## src/rtl/seq_det_pkg.sv

```systemverilog
// Shared definitions for the 1001 sequence detector family and its consumers.
package seq_det_pkg;

    localparam int unsigned CNT_W_DEF      = 5;
    localparam int unsigned ID_W_DEF       = 8;
    localparam int unsigned RES_FIFO_DEPTH = 2;
    localparam int unsigned DROP_W         = 8;

    // Window phase: CLOSE is a zero-length phase decoded on the closing sample.
    typedef enum logic {
        ST_ACCUM = 1'b0,
        ST_CLOSE = 1'b1
    } win_state_e;

    // Per-window result at the family default widths.
    typedef struct packed {
        logic [ID_W_DEF-1:0]  win_id;
        logic [CNT_W_DEF-1:0] count;
    } match_res_t;

    // Saturating increment for the drop counter.
    function automatic logic [DROP_W-1:0] sat_inc_drop(input logic [DROP_W-1:0] v);
        return (v == {DROP_W{1'b1}}) ? v : v + DROP_W'(1);
    endfunction

endpackage

```

## src/rtl/seq_match_window_cnt_res_fifo2.sv

```systemverilog
// Two-entry show-ahead result FIFO; the head is held in a register so the
// outputs carry no combinational path from push/pop.
module res_fifo2
    import seq_det_pkg::*;
#(
    parameter type T = match_res_t
) (
    input  logic clk,
    input  logic rst_n,
    input  logic i_push,
    input  T     i_data,
    input  logic i_pop,
    output T     o_data,
    output logic o_valid,
    output logic o_full,
    output logic o_empty
);

    localparam int unsigned OCC_W = $clog2(RES_FIFO_DEPTH + 1);
    localparam logic [OCC_W-1:0] OCC_FULL = OCC_W'(RES_FIFO_DEPTH);
    localparam logic [OCC_W-1:0] OCC_ONE  = OCC_W'(1);

    T                 r_head;
    T                 r_tail;
    logic [OCC_W-1:0] r_occ;
    logic             r_valid;
    logic             r_full;

    T                 w_head_nxt;
    T                 w_tail_nxt;
    logic [OCC_W-1:0] w_occ_nxt;
    logic             w_pop;
    logic             w_push;

    // Pop only a valid head; a push is accepted unless full with no pop.
    assign w_pop  = i_pop && r_valid;
    assign w_push = i_push && (!r_full || w_pop);

    // Next head/tail/occupancy for each push/pop combination.
    always_comb begin
        w_head_nxt = r_head;
        w_tail_nxt = r_tail;
        w_occ_nxt  = r_occ;
        case ({w_push, w_pop})
            2'b10: begin
                if (r_occ == '0) begin
                    w_head_nxt = i_data;
                end else begin
                    w_tail_nxt = i_data;
                end
                w_occ_nxt = r_occ + OCC_ONE;
            end
            2'b01: begin
                w_head_nxt = r_tail;
                w_occ_nxt  = r_occ - OCC_ONE;
            end
            2'b11: begin
                if (r_occ == OCC_ONE) begin
                    w_head_nxt = i_data;
                end else begin
                    w_head_nxt = r_tail;
                    w_tail_nxt = i_data;
                end
            end
            default: begin
            end
        endcase
    end

    // Storage and flag registers.
    always_ff @(posedge clk or negedge rst_n) begin
        if (!rst_n) begin
            r_head  <= '0;
            r_tail  <= '0;
            r_occ   <= '0;
            r_valid <= 1'b0;
            r_full  <= 1'b0;
        end else begin
            r_head  <= w_head_nxt;
            r_tail  <= w_tail_nxt;
            r_occ   <= w_occ_nxt;
            r_valid <= (w_occ_nxt != '0);
            r_full  <= (w_occ_nxt == OCC_FULL);
        end
    end

    assign o_data  = r_head;
    assign o_valid = r_valid;
    assign o_full  = r_full;
    assign o_empty = !r_valid;

endmodule

```

## src/rtl/seq_match_window_cnt.sv

```systemverilog
// Counts detector match pulses over windows of WIN enabled samples and
// queues one {window id, count} result per window.
module seq_match_window_cnt
    import seq_det_pkg::*;
#(
    parameter int unsigned WIN   = 16,
    parameter int unsigned CNT_W = CNT_W_DEF,
    parameter int unsigned ID_W  = ID_W_DEF
) (
    input  logic              clk,
    input  logic              rst,
    input  logic              en,
    input  logic              z,
    output logic              out_valid,
    input  logic              out_ready,
    output logic [CNT_W-1:0]  out_count,
    output logic [ID_W-1:0]   out_win_id,
    output logic [DROP_W-1:0] drop_cnt
);

    localparam int unsigned IDX_W = $clog2(WIN);
    localparam logic [IDX_W-1:0] LAST_IDX = IDX_W'(WIN - 1);
    localparam logic [CNT_W-1:0] CNT_MAX  = {CNT_W{1'b1}};

    typedef struct packed {
        logic [ID_W-1:0]  win_id;
        logic [CNT_W-1:0] count;
    } res_t;

    logic [IDX_W-1:0]  r_bit_idx;
    logic [CNT_W-1:0]  r_acc;
    logic [ID_W-1:0]   r_win_id;
    logic [DROP_W-1:0] r_drop_cnt;

    win_state_e        w_state;
    logic [IDX_W-1:0]  w_bit_idx_nxt;
    logic [CNT_W-1:0]  w_acc_nxt;
    logic [ID_W-1:0]   w_win_id_nxt;
    logic [DROP_W-1:0] w_drop_cnt_nxt;
    logic [CNT_W-1:0]  w_acc_sum;
    logic              w_push;
    logic              w_pop;
    logic              w_full;
    logic              w_empty;
    logic              w_valid;
    logic              w_drop;
    res_t              w_res;
    res_t              w_head;

    // Accumulator plus the current sample, holding at the saturation value.
    assign w_acc_sum = (r_acc == CNT_MAX) ? r_acc : r_acc + CNT_W'(z);

    // CLOSE is decoded on the enabled sample that ends the window.
    assign w_state = (en && (r_bit_idx == LAST_IDX)) ? ST_CLOSE : ST_ACCUM;

    // Window next-state: accumulate, or emit the result and start a new window.
    always_comb begin
        w_bit_idx_nxt = r_bit_idx;
        w_acc_nxt     = r_acc;
        w_win_id_nxt  = r_win_id;
        w_push        = 1'b0;
        if (en) begin
            case (w_state)
                ST_ACCUM: begin
                    w_acc_nxt     = w_acc_sum;
                    w_bit_idx_nxt = r_bit_idx + IDX_W'(1);
                end
                ST_CLOSE: begin
                    w_push        = 1'b1;
                    w_acc_nxt     = '0;
                    w_bit_idx_nxt = '0;
                    w_win_id_nxt  = r_win_id + ID_W'(1);
                end
                default: begin
                end
            endcase
        end
    end

    assign w_res.win_id = r_win_id;
    assign w_res.count  = w_acc_sum;

    // A full FIFO only loses the result when the head is not leaving this cycle.
    assign w_pop  = !w_empty && out_ready;
    assign w_drop = w_push && w_full && !w_pop;

    // Drop counter next value.
    always_comb begin
        w_drop_cnt_nxt = r_drop_cnt;
        if (w_drop) begin
            w_drop_cnt_nxt = sat_inc_drop(r_drop_cnt);
        end
    end

    // Window and drop state registers.
    always_ff @(posedge clk or negedge rst) begin
        if (!rst) begin
            r_bit_idx  <= '0;
            r_acc      <= '0;
            r_win_id   <= '0;
            r_drop_cnt <= '0;
        end else begin
            r_bit_idx  <= w_bit_idx_nxt;
            r_acc      <= w_acc_nxt;
            r_win_id   <= w_win_id_nxt;
            r_drop_cnt <= w_drop_cnt_nxt;
        end
    end

    res_fifo2 #(
        .T (res_t)
    ) u_res_fifo (
        .clk     (clk),
        .rst_n   (rst),
        .i_push  (w_push),
        .i_data  (w_res),
        .i_pop   (w_pop),
        .o_data  (w_head),
        .o_valid (w_valid),
        .o_full  (w_full),
        .o_empty (w_empty)
    );

    assign out_valid  = w_valid;
    assign out_count  = w_head.count;
    assign out_win_id = w_head.win_id;
    assign drop_cnt   = r_drop_cnt;

endmodule

```

## config.mk

```make
export PLATFORM = ihp-sg13g2
export DESIGN_NAME = seq_match_window_cnt
export DESIGN_NICKNAME = d
export VERILOG_FILES = /design/src/rtl/seq_det_pkg.sv /design/src/rtl/seq_match_window_cnt_res_fifo2.sv /design/src/rtl/seq_match_window_cnt.sv
export SDC_FILE = /design/constraint.sdc
export NUM_CORES = 1
export LEC_CHECK = 0
export ABC_AREA = 1
export BUFFER_PORTS_ARGS = -buffer_cell sg13g2_buf_2
export CAP_MARGIN = 20
export CORE_ASPECT_RATIO = 0.6
export CORE_UTILIZATION = 50
export CTS_CLUSTER_DIAMETER = 60
export CTS_CLUSTER_SIZE = 8
export DETAILED_ROUTE_END_ITERATION = 6
export PLACE_DENSITY = 0.83
export SLEW_MARGIN = 0
export SYNTH_ARGS = -nofsm -noshare
export SYNTH_HDL_FRONTEND = slang
export SYNTH_SLANG_ARGS = --single-unit
```

## constraint.sdc

```tcl
create_clock -name clk -period 1.9 [get_ports clk]
set_clock_uncertainty 0.15 [all_clocks]
set_input_delay 0.475 -clock clk [delete_from_list [all_inputs] [get_ports clk]]
set_output_delay 0.475 -clock clk [all_outputs]
set_load 0.1 [all_outputs]
```

### Word level (Yosys, flattened, before mapping)

Index checks and enable logic that the tools add are counted.

| word-level totals | value |
|---|---|
| register bits after elaboration | 55 |
| input bits | 5 |
| word-level logic and storage cells | 60 |

| operators by class | value |
|---|---|
| $add $sub $neg | 6 |
| equality and inequality tests | 11 |
| mux-type cells | 13 |
| bitwise gates (word level) | 2 |
| reduce and logical (&&, ||, !) cells | 17 |

Operators with widths:

| kind | count |
|---|---|
| 13-bit 2-to-1 mux | 4 |
| 13-bit one-hot mux with 3 select lines | 1 |
| 13-bit one-hot mux with 2 select lines | 1 |
| 8-bit by 1-bit adder with 8-bit output (second input constant) | 2 |
| 5-bit one-hot mux with 2 select lines | 1 |
| 8-bit == test (second input constant) | 1 |
| 4-bit one-hot mux with 2 select lines | 1 |
| 2-bit == test (second input constant) | 3 |
| 1-bit logical AND | 6 |
| 2-bit AND reduction | 3 |
| 5-bit by 1-bit adder with 5-bit output | 1 |
| 5-bit == test (second input constant) | 1 |
| 5-bit 2-to-1 mux | 1 |
| 4-bit by 1-bit adder with 4-bit output (second input constant) | 1 |
| 2-bit by 1-bit == test with 1-bit output (second input constant) | 2 |
| 4-bit == test (second input constant) | 1 |
| 2-bit inequality test (second input constant) | 2 |
| 2-bit one-hot mux with 2 select lines | 1 |
| 2-bit nonzero test | 2 |
| 1-bit 2-to-1 mux | 3 |
| 3-bit AND reduction | 1 |
| 3-bit nonzero test | 1 |
| 2-bit by 1-bit adder with 2-bit output (second input constant) | 1 |
| 1-bit logical NOT | 2 |
| 5 further kinds | 6 |

### Depth between registers and ports, before layout

Gate-level depths: netlist of the first run.

| logic depth | value |
|---|---|
| depth in word-level cells | 9 |
| mapped depth | 12 |

### Hierarchy

A second synthesis of the first run with hierarchy kept.

| unflattened totals | value |
|---|---|
| cell total of the unflattened synthesis | 326 |
| area, all modules | 4989.6 µm² |

By module, submodules not included:

| module | times used | cells an instance | area an instance (µm²) | seq. area each (µm²) |
|---|---|---|---|---|
| res_fifo2 | 1 | 188 | 2777.8 | 1469.7 |
| seq_match_window_cnt | 1 | 138 | 2211.8 | 1224.7 |

### Worst setup path after synthesis of the first run

Ideal clock, no wire load.

| timing | value |
|---|---|
| path kind | register -> register |
| start point | register r_drop_cnt[0], in the netlist drop_cnt[0] |
| end point | register r_drop_cnt[0], in the netlist drop_cnt[0] |
| library setup time | 0.119 ns |
| arrival time | 1.448 ns |
| required time | 1.631 ns |
| slack | 0.183 ns |
| stages on the path, launching flop included | 9 |
| buffers on the path | 0 |
| cell sequence | dfrbpq_1 -> nand3_1 -> nor2b_1 -> nand2_1 -> nor3_1 -> nand2_2 -> nand2_1 -> nand2_1 -> nand2_1 |

| on the way | value |
|---|---|
| longest elaborated chain between the ends | 3 |
| elaborated cells between the ends (all ways) | 4 |

RTL lines:

| element | RTL line | source |
|---|---|---|
| start: declaration | seq_match_window_cnt.sv:33 | `logic [DROP_W-1:0] r_drop_cnt;` |
| start signal: assignment | seq_match_window_cnt.sv:106 | `r_drop_cnt <= w_drop_cnt_nxt;` |
| parallel branches: the longest is 3 deep, another holds 8-bit by 1-bit adder with 8-bit output | n/a |  |

Several ways; the timed one is not identified.
A chain may end at the register's enable or synchronous reset.

### Worst setup path in the final report of the first run

| timing | value |
|---|---|
| start point | input port en |
| end point | register u_res_fifo.r_head (netlist bit u_res_fifo.o_data[0]) |

| on the way | value |
|---|---|
| longest elaborated chain between the ends | 8 |
| elaborated cells between the ends (all ways) | 12 |

RTL lines:

| element | RTL line | source |
|---|---|---|
| start: declaration | seq_match_window_cnt.sv:12 | `input logic en,` |
| 1-bit logical AND | seq_match_window_cnt.sv:54 | `assign w_state = (en && (r_bit_idx == LAST_IDX)) ? ST_CLOSE : ST_ACCUM;` |
| 1-bit 2-to-1 mux | seq_match_window_cnt.sv:54 |  |
| 1-bit 2-to-1 mux | seq_match_window_cnt.sv:63 | `case (w_state)` |
| 1-bit 2-to-1 mux (*) | seq_match_window_cnt.sv:62 | `if (en) begin` |
| 1-bit logical AND (*) | seq_match_window_cnt_res_fifo2.sv:37 | `assign w_push = i_push && (!r_full \|\| w_pop);` |
| 2-bit == test or 2-bit by 1-bit == test with 1-bit output (tied branches) | seq_match_window_cnt_res_fifo2.sv:44 | `case ({w_push, w_pop})` |
| 2-bit by 1-bit inequality test with 1-bit output (no line) or 3-bit nonzero test (tied branches) | n/a |  |
| 2-bit AND reduction (no line) | n/a |  |
| end signal: assignment | seq_match_window_cnt_res_fifo2.sv:79 | `r_head <= w_head_nxt;` |
| end: declaration | seq_match_window_cnt_res_fifo2.sv:23 | `T r_head;` |

Mark *: on every way between the ends. The rest lies on a longest branch, timed or not.

==> flow_metrics.py, run 1 <==
metrics = {
    "global_routing": {
        "grt_use_total_pct": 6.08,
        "pin_count_of_the_biggest_net_entering_global_routing": 9,
        "via_count_of_the_first_global_routing_pass": 2220,
        "grt-ovfl-total": 0,
        "antenna_found_initial": 0,
        "first_pass_grt_wire_length_um": 12700,
    },
    "power": {
        "power_per_cell_area_nw_per_um2": 640,
        "cellLeakagePower_nw": 286,
        "vdd.ir_drop.worst_uv": 20700,
    },
    "timing": {
        "min_period_ps": 1590,
        "finalHoldWorstSlack_ps": 147,
        "setup_ws_ps": 314,
        "max_slew_margin_pct": 91.1,
        "report.final.slew_viol_count": 0,
        "tns_ps": 0,
        "rsz0062_at_grt": "false",
        "report.final.hold_viol_count": 0,
        "final_cycle_share_pct": 83.5,
        "setup_violations": 0,
        "tightest_slew_ps": 224,
        "pins_over_their_fanout_limit": 0,
        "max_freq_mhz": 631,
    },
    "clock_network": {
        "cts_repair_resize_count": 0,
        "cts_hold_repair.buffers": 0,
        "worst_skew_pair.late_latency_ps": 230,
        "cts_max_path_buffers": 2,
        "clock_sinks": 55,
        "cts.repair_timing.setup_buffer_count": 0,
        "cts_root_buf": "sg13g2_buf_4",
        "tritoncts_clock_tree": "built",
        "cts.clk_slew.worst_paths_ps": 50,
        "cts_inserted_buffers": 9,
        "htreeDepth": 3,
    },
    "floorplan": {
        "fp.dieArea_um2": 18400,
        "initial_utilization_pct": 51.3,
        "core_region_area_um2": 9690,
        "ios": 27,
        "die_x_um": 164,
        "die_y_um": 112,
        "placement_rows": 20,
        "tap_cells": 0,
    },
    "route": {
        "detail_route.wl_per_cell_um": 20.2,
        "routed-wl-metal4_um": 77,
        "route.final.wire_length_um": 7660,
        "metal2_length_um": 3770,
        "avgViaCountPerCell": 5.74,
        "drc": 0,
        "dr_wl_metal3_um": 3810,
        "first_pass_detailed_route_iteration_total": 6,
        "drt_first_iter_violations": 111,
        "residual_antenna_violating_net_count_after_detailed_routing": 0,
        "detailed_route_via_count": 2183,
    },
    "setup_path": {
        "path_max_fanout": 8,
        "worst_r2r_path_depth": 8,
        "critPathCaptureType": "register",
        "worst_setup_path_startpoint": "en",
        "r2r_start": "drop_cnt[0]",
        "r2r_setup_slack_ps": 350,
        "setup_crit_start_kind": "primary input",
        "cp_data_required_time_ps": 1870,
        "timing_worst_setup_path_type": "primary input to register",
        "critical_path_capture_point": "u_res_fifo.o_data[0]",
        "arrival_time_of_data_at_the_critical_path_endpoint_ps": 1560,
        "critical_path.reg2reg.endpoint": "drop_cnt[3]",
    },
    "cells_and_area": {
        "mostFrequentLayoutCell": "sg13g2_nand2_1",
        "finalNetCount": 386,
        "n_antenna_cell": 0,
        "post_route_cells_drive_above_1_share_pct": 15.0,
        "final_cell_mix": "sg13g2_nand2_1 (119), sg13g2_dfrbpq_1 (55), sg13g2_nand3_1 (43), sg13g2_buf_2 (32), sg13g2_inv_1 (26)",
        "post_route_utilization_pct": 56.4,
        "area.growth.synth_to_final_pct": 9.81,
    },
    "synthesis": {
        "ys_types": 23,
        "ys_seq_elements": 55,
        "synth_seq_area_share_pct": 54.2,
        "netlist_area_um2": 4970,
        "synthesis.nets": 329,
        "synthesis.instances": 324,
        "synthesis.yosys.warnings": 1,
        "syn-mean-instance-area_um2": 15.3,
    },
    "min_path": {
        "min_path_type": "register to register",
    },
    "placement": {
        "port_buffers": 26,
        "place_hpwl_um": 6110,
        "gp_congestion": 0.465,
        "dp_slack_ps": 85.3,
    },
    "run": {
        "max_cap_viol_count": 0,
    },
    "status": {
        "run_status": "complete, no violations",
    },
}
## worst min path at each step
stage / from / end / slack (ps) / cells past startpoint
after floorplan: r_bit_idx[0] / r_bit_idx[0] / 120 / 1
after global placement: r_bit_idx[0] / r_bit_idx[0] / 130 / 1
after detailed placement: r_bit_idx[0] / r_bit_idx[0] / 130 / 1
after CTS: u_res_fifo.o_data[9] / u_res_fifo.o_data[9] / 150 / 2
after global routing: u_res_fifo.o_data[9] / u_res_fifo.o_data[9] / 160 / 2
final: r_bit_idx[0] / r_bit_idx[0] / 150 / 1
## registers in the layout, indices dropped and copies added (netlist names), 2 cells and up
name,cells
r_acc,5
r_bit_idx,4
u_res_fifo.o_data,13
drop_cnt,8
r_win_id,8
u_res_fifo.r_tail,13
u_res_fifo.r_occ,2
## where the power goes
group          switching, mW  internal, mW
Combinational          0.709         0.279
Sequential             0.140          1.96
Clock                  0.230         0.176
Total                   1.08          2.41
## logic make-up (layout without fill, tap and decap cells)
family          after synthesis  count (layout)  synth area share [%]
xor+xnor                     14              14                  4.09
simple gates                204             204                  33.6
flops                        55              55                  54.2
buf+inv                      35              91                  5.00
compound gates               16              16                  3.14
## cells in the mapped netlist
library cell     count  area [um2]
sg13g2_a22oi_1       1        10.8
sg13g2_nor2_2        1        10.9
sg13g2_nor3_2        2        32.7
sg13g2_nand3b_1      3        38.1
sg13g2_buf_2         4        36.3
sg13g2_a21oi_1       6        54.4
sg13g2_nand3_1      43         390
sg13g2_nor2b_1       7        63.5
sg13g2_buf_1         4        29.0
sg13g2_nor2_1       10        72.6
sg13g2_nand2_2      13         142
sg13g2_nor3_1        3        27.2
sg13g2_a21o_1        1        12.7
sg13g2_inv_1        25         136
sg13g2_xor2_1        6        87.1
sg13g2_xnor2_1       8         116
sg13g2_nand2b_1      1        9.07
sg13g2_nand4_1       2        21.8
sg13g2_buf_8         2        47.2
sg13g2_nand2_1     119         864
sg13g2_a221oi_1      1        14.5
sg13g2_o21ai_1       7        63.5
sg13g2_dfrbpq_1     55        2690
## routing by layer
layer   up-vias  global-route usage, %  part of all wire (%)
Metal2      969                   14.2                    49
Metal4        0                      0                   1.0
Metal5        -                      0                     0
Metal1     1191                      -                     -
Metal3       23                   10.6                    50
## critical path, stage by stage
cell and delay [ps]:
sg13g2_buf_2 100, sg13g2_nand2_1 120, sg13g2_nor2b_1 100, sg13g2_nand3_1 210, sg13g2_nand2_2 130, sg13g2_nand2_1 80
sg13g2_buf_1 140, sg13g2_nand2_1 50, sg13g2_nand2_1 50, sg13g2_nand2_1 40, sg13g2_nand2_1 40
## layout make-up
type,instances,area (um2)
fill,547,4230
sequential,55,2690
multi-input combinational,234,2030
timing repair buffer,56,464
inverter,25,136
clock buffer,9,131
clock inverter,1,5.44
## per-stage QoR
step,cells,power [mW],cell area (um2)
floorplan,324,2.86,4970
global placement,370,3.08,5330
detailed placement,370,3.11,5330
CTS,380,3.51,5460
global route,380,3.66,5460
finish,380,3.49,5460
No activity file was read; power rests on OpenSTA's default activity.
==> run 2, diff against run 1 <==
- clock period: 1.9 -> 1.6 ns (I/O delays scaled with it)
==> run 2 against run 1 <==
Against the previous run:
- hold slack better by 5.9 ps
- combinational power is 22% higher
- non-clock buffer count is 10 higher
- worst setup slack worse by 160 ps
- critical path depth is 3 lower
- utilization is 1.9 points higher
- sequential cell count stayed put
- die area stayed put
- sequential power is 20% higher
- sequential share of layout area is 1.5 points lower
- routed wire length is 7.0% higher
==> flow_metrics.py, run 2 (synthesis results as in run 1) <==
metrics = {
    "status": {
        "run_status": "complete, no violations",
    },
    "floorplan": {
        "initial_utilization_pct": 51.3,
        "placement_rows": 20,
        "tap_cells": 0,
        "ios": 27,
        "core_region_area_um2": 9690,
        "die_y_um": 112,
        "fp.dieArea_um2": 18400,
        "die_x_um": 164,
    },
    "run": {
        "max_cap_viol_count": 0,
    },
    "power": {
        "p_clk_share_pct": 12.9,
        "cellLeakagePower_nw": 279,
        "swShare_pct": 30.9,
        "switching_power_mw": 1.32,
        "p_total_mw": 4.26,
        "vdd.ir_drop.worst_uv": 12000,
        "power_per_cell_area_nw_per_um2": 755,
        "p_int_mw": 2.94,
        "combinational_power_share_pct": 28.3,
        "power_frac_seq_pct": 58.8,
    },
    "setup_path": {
        "worst_r2r_path_depth": 8,
        "critical_path_capture_point": "drop_cnt[2]",
        "r2r_start": "drop_cnt[0]",
        "setup_crit_start_kind": "register",
        "worst_setup_path_startpoint": "drop_cnt[0]",
        "arrival_time_of_data_at_the_critical_path_endpoint_ps": 1420,
        "cp_data_required_time_ps": 1570,
        "critPathCaptureType": "register",
        "r2r_setup_slack_ps": 150,
        "path_max_fanout": 6,
        "timing_worst_setup_path_type": "register to register",
        "critical_path.reg2reg.endpoint": "drop_cnt[2]",
    },
    "cells_and_area": {
        "final_cell_mix": "sg13g2_nand2_1 (119), sg13g2_dfrbpq_1 (51), sg13g2_nand3_1 (43), sg13g2_buf_1 (35), sg13g2_buf_2 (32)",
        "finalNetCount": 396,
        "n_antenna_cell": 0,
        "final_area_um2": 5650,
        "area.growth.synth_to_final_pct": 13.5,
        "mostFrequentLayoutCell": "sg13g2_nand2_1",
        "post_route_utilization_pct": 58.3,
        "post_route_cells_drive_above_1_share_pct": 16.9,
    },
    "placement": {
        "detailed_place.area_um2": 5460,
        "place_hpwl_um": 6530,
        "dp_slack_ps": -47.0,
        "gp_congestion": 0.451,
        "port_buffers": 26,
    },
    "clock_network": {
        "cts_repair_resize_count": 0,
        "cts_hold_repair.buffers": 0,
        "cts_inserted_buffers": 9,
        "cts_max_path_buffers": 2,
        "cts.clk_slew.worst_paths_ps": 50,
        "cts_root_buf": "sg13g2_buf_4",
        "worst_skew_pair.late_latency_ps": 240,
        "tritoncts_clock_tree": "built",
        "cts.repair_timing.setup_buffer_count": 0,
        "htreeDepth": 3,
        "clock_sinks": 55,
    },
    "timing": {
        "pins_over_their_fanout_limit": 0,
        "max_slew_margin_pct": 90.1,
        "final_cycle_share_pct": 90.7,
        "setup_ws_ps": 149,
        "finalHoldWorstSlack_ps": 153,
        "report.final.hold_viol_count": 0,
        "min_period_ps": 1450,
        "setup_violations": 0,
        "max_freq_mhz": 689,
        "tightest_slew_ps": 248,
        "report.final.slew_viol_count": 0,
    },
    "route": {
        "route.final.wire_length_um": 8190,
        "routed-wl-metal4_um": 45,
        "residual_antenna_violating_net_count_after_detailed_routing": 0,
        "metal2_length_um": 4200,
        "detail_route.wl_per_cell_um": 20.7,
        "drt_first_iter_violations": 118,
        "detailed_route_via_count": 2231,
        "avgViaCountPerCell": 5.63,
        "drc": 0,
        "first_pass_detailed_route_iteration_total": 5,
        "dr_wl_metal3_um": 3930,
    },
    "global_routing": {
        "pin_count_of_the_biggest_net_entering_global_routing": 9,
        "antenna_found_initial": 0,
        "first_pass_grt_wire_length_um": 13700,
        "grt-ovfl-total": 0,
        "grt_use_total_pct": 6.55,
        "via_count_of_the_first_global_routing_pass": 2340,
    },
    "min_path": {
        "min_path_type": "register to register",
    },
}
-- run 2: critical path: stages (launching register included) --
cell and delay [ps]:
sg13g2_dfrbpq_2 220, sg13g2_nand3_1 150, sg13g2_nor2b_1 150, sg13g2_nand2_1 160, sg13g2_nor3_2 150, sg13g2_nand2_2 80, sg13g2_buf_1 130, sg13g2_nand3_1 60
sg13g2_nand2_1 70
-- run 2: power by group through the flow --
| stage | registers, mW | clock network [mW] | logic [mW] |
|---|---|---|---|
| after floorplan | 2.83 | 0 | 0.563 |
| after global placement | 2.52 | 0 | 1.17 |
| after detailed placement | 2.54 | 0 | 1.20 |
| after CTS | 2.51 | 0.560 | 1.21 |
| after global routing | 2.54 | 0.613 | 1.32 |
| final | 2.51 | 0.548 | 1.21 |
-- run 2: metrics by stage --
| step | instances | setup TNS (ps) |
|---|---|---|
| final | 396 | 0 |
| after global routing | 396 | -5.31 |
| after CTS | 396 | 0 |
| after detailed placement | 380 | -451 |
| after global placement | 380 | -80.7 |
| after floorplan | 324 | 0 |
-- run 2: final cells by class --
class                      count  area, um2
multi-input combinational    234       2040
clock buffer                  15        174
sequential                    55       2700
inverter                      25        136
timing repair buffer          66        591
clock inverter                 1       5.44
fill                         522       4040
-- run 2: metal layers --
layer	track usage, %	vias to the layer above	share of wire, %
Metal5	0	-	0.23
Metal4	0	4	0.55
Metal3	11.5	24	48
Metal2	15.0	985	51
Metal1	-	1218	-
-- run 2: how the worst min path moves through the flow --
stage               depth (start not counted)                    to                 start  slack (ps)
floorplan                                   1          r_bit_idx[0]          r_bit_idx[0]         120
global placement                            1          r_bit_idx[0]          r_bit_idx[0]         130
detailed placement                          2  u_res_fifo.o_data[5]  u_res_fifo.o_data[5]         140
CTS                                         2  u_res_fifo.o_data[5]  u_res_fifo.o_data[5]         150
global route                                2          r_bit_idx[0]                    en         150
finish                                      2  u_res_fifo.o_data[9]  u_res_fifo.o_data[9]         150
==> run 3, diff against run 2 <==
- SYNTH_HIERARCHICAL: unset -> 1
==> run 3 against run 2 <==
Against the previous run:
- sequential cell count unchanged
- fmax increased by 1.6%
- cell count is 2.0% lower
- combinational power is 49% higher
- via count down 1.5%
- area after synthesis is 0.33% higher
- power rose by 18%
- register-to-register slack improved by 20 ps
- synthesized cell count is 0.62% higher
- critical path type is now primary input to register
- largest cell class unchanged
==> flow_metrics.py, run 3 <==
metrics = {
    "cells_and_area": {
        "area.growth.synth_to_final_pct": 11.3,
        "area.sequential_um2": 2690,
        "post_route_insts_no_fill": 388,
        "n_antenna_cell": 0,
        "final_cell_mix": "sg13g2_nand2_1 (68), sg13g2_dfrbpq_1 (55), sg13g2_inv_1 (50), sg13g2_nand3_1 (42), sg13g2_buf_2 (34)",
        "number_of_inserted_filler_cells_in_the_final_layout": 526,
        "post_route_utilization_pct": 57.1,
        "post_route_cells_drive_above_1_share_pct": 19.8,
        "mostFrequentLayoutCell": "sg13g2_nand2_1",
        "multiInputGateArea_um2": 1860,
        "final_area_um2": 5550,
        "finalNetCount": 394,
    },
    "global_routing": {
        "grt-ovfl-total": 0,
        "first_pass_grt_wire_length_um": 13500,
        "pin_count_of_the_biggest_net_entering_global_routing": 9,
        "via_count_of_the_first_global_routing_pass": 2267,
        "grt_use_total_pct": 6.47,
        "antenna_found_initial": 0,
    },
    "floorplan": {
        "placement_rows": 20,
        "fp.dieArea_um2": 18400,
        "die_y_um": 112,
        "ios": 27,
        "core_region_area_um2": 9730,
        "tap_cells": 0,
        "initial_utilization_pct": 51.3,
        "die_x_um": 164,
    },
    "placement": {
        "port_buffers": 26,
        "gp_congestion": 0.447,
        "place_hpwl_um": 6340,
        "detailed_place.area_um2": 5420,
        "post-place-cells": 378,
        "dp_slack_ps": -88.0,
    },
    "synthesis": {
        "synth_top_flop_cell": "sg13g2_dfrbpq_1",
        "synth_top_cell_by_area": "sg13g2_dfrbpq_1",
        "netlist_top_cells_area": "sg13g2_dfrbpq_1 (54%), sg13g2_nand2_1 (12%), sg13g2_nand3_1 (7.6%)",
        "synthesis.instances": 326,
        "synthDominantCellAreaShare_pct": 54.0,
        "synth_top_cells_by_count": "sg13g2_nand2_1 (81), sg13g2_dfrbpq_1 (55), sg13g2_inv_1 (49)",
        "synth_seq_area_share_pct": 54.0,
        "netlist_area_um2": 4990,
        "ys_seq_elements": 55,
        "ys_types": 24,
        "synthesis.nets": 331,
        "synthesis.yosys.warnings": 4,
        "post-synth-top-count-cell": "sg13g2_nand2_1",
        "syn-mean-instance-area_um2": 15.3,
    },
    "timing": {
        "report.final.hold_viol_count": 0,
        "max_freq_mhz": 700,
        "tns_ps": 0,
        "setup_violations": 0,
        "final_cycle_share_pct": 89.3,
        "min_period_ps": 1430,
        "pins_over_their_fanout_limit": 0,
        "max_slew_margin_pct": 88.2,
        "tightest_slew_ps": 297,
        "setup_ws_ps": 171,
        "finalHoldWorstSlack_ps": 144,
        "report.final.slew_viol_count": 0,
        "rsz0062_at_grt": "false",
    },
    "setup_path": {
        "timing_worst_setup_path_type": "primary input to register",
        "arrival_time_of_data_at_the_critical_path_endpoint_ps": 1380,
        "cp_data_required_time_ps": 1550,
        "critPathCaptureType": "register",
        "setup_crit_start_kind": "primary input",
        "path_max_fanout": 8,
    },
    "clock_network": {
        "cts_max_path_buffers": 2,
        "cts.repair_timing.setup_buffer_count": 0,
        "cts_root_buf": "sg13g2_buf_4",
        "htreeDepth": 3,
        "cts_repair_resize_count": 0,
        "cts_hold_repair.buffers": 0,
        "worst_skew_pair.late_latency_ps": 230,
        "clock_sinks": 55,
        "cts_inserted_buffers": 9,
        "tritoncts_clock_tree": "built",
        "cts.clk_slew.worst_paths_ps": 50,
    },
    "route": {
        "drc": 0,
        "residual_antenna_violating_net_count_after_detailed_routing": 0,
        "route.final.wire_length_um": 8030,
        "avgViaCountPerCell": 5.66,
        "detailed_route_via_count": 2197,
        "detail_route.wl_per_cell_um": 20.7,
        "first_pass_detailed_route_iteration_total": 4,
        "drt_first_iter_violations": 110,
    },
    "power": {
        "power_per_cell_area_nw_per_um2": 906,
        "p_total_mw": 5.03,
        "vdd.ir_drop.worst_uv": 12900,
        "cellLeakagePower_nw": 290,
    },
    "status": {
        "run_status": "complete, no violations",
    },
    "min_path": {
        "min_path_type": "register to register",
    },
    "run": {
        "max_cap_viol_count": 0,
    },
}
## run 3: cell types whose count changed in the layout (fill, tap and decap cells not counted), moves of 3 or more
cell / change
sg13g2_o21ai_1: +16
sg13g2_dfrbpq_1: +4
sg13g2_nor2_1: +5
sg13g2_nand3b_1: -3
sg13g2_buf_1: -11
sg13g2_inv_4: +4
sg13g2_nand2_1: -51
sg13g2_dfrbpq_2: -4
sg13g2_nand2_2: +6
sg13g2_inv_1: +24
## run 3: where the power goes
group          internal (mW)  switching (mW)  total [mW]
combinational          0.537            1.26        1.80
clock                  0.209           0.283       0.492
sequential              2.54           0.195        2.74
total                   3.29            1.74        5.03
## run 3: per-layer routing
layer / track usage [%] / vias to the layer above / share of wire (%) / wire (um)
Metal1: - / 1180 / - / -
Metal2: 15.5 / 978 / 52 / 4190
Metal3: 10.9 / 39 / 46 / 3660
Metal4: 0 / 0 / 2.2 / 173
Metal5: 0 / - / 0 / 0
## run 3: final cells by class
type                            instances  share of cell area [%]
Timing Repair Buffer                   62                    9.74
Clock buffer                            9                    2.35
Multi-Input combinational cell        207                    33.6
Clock inverter                          1                  0.0980
Inverter                               54                    5.72
Sequential cell                        55                    48.5
## run 3: cell families after synthesis
kind of cell | synth area share (%)
and+or+nand+nor | 27.1
buffers and inverters | 9.67
DFF | 54.0
AOI/OAI and AO/OA | 5.45
xor gates and xnor gates | 3.78
## run 3: critical path: stages
cell,delay [ps]
sg13g2_buf_2,60
sg13g2_nand3_1,120
sg13g2_nor3_2,200
sg13g2_buf_2,160
sg13g2_nand3_1,110
sg13g2_nand2_2,100
sg13g2_buf_4,140
sg13g2_nand2_2,50
sg13g2_o21ai_1,50
## run 3: final timing paths
check	to	start	slack, ps	depth (start not counted)
min reg2reg	r_bit_idx[2]	r_bit_idx[2]	140	1
max	u_res_fifo/r_tail[2]	en	170	9
max reg2reg	u_res_fifo/r_tail[2]	r_bit_idx[0]	170	8
max in group asynchronous	drop_cnt[2]	rst	640	3
min	r_bit_idx[2]	r_bit_idx[2]	140	1
min in group asynchronous	u_res_fifo/r_tail[9]	rst	210	1
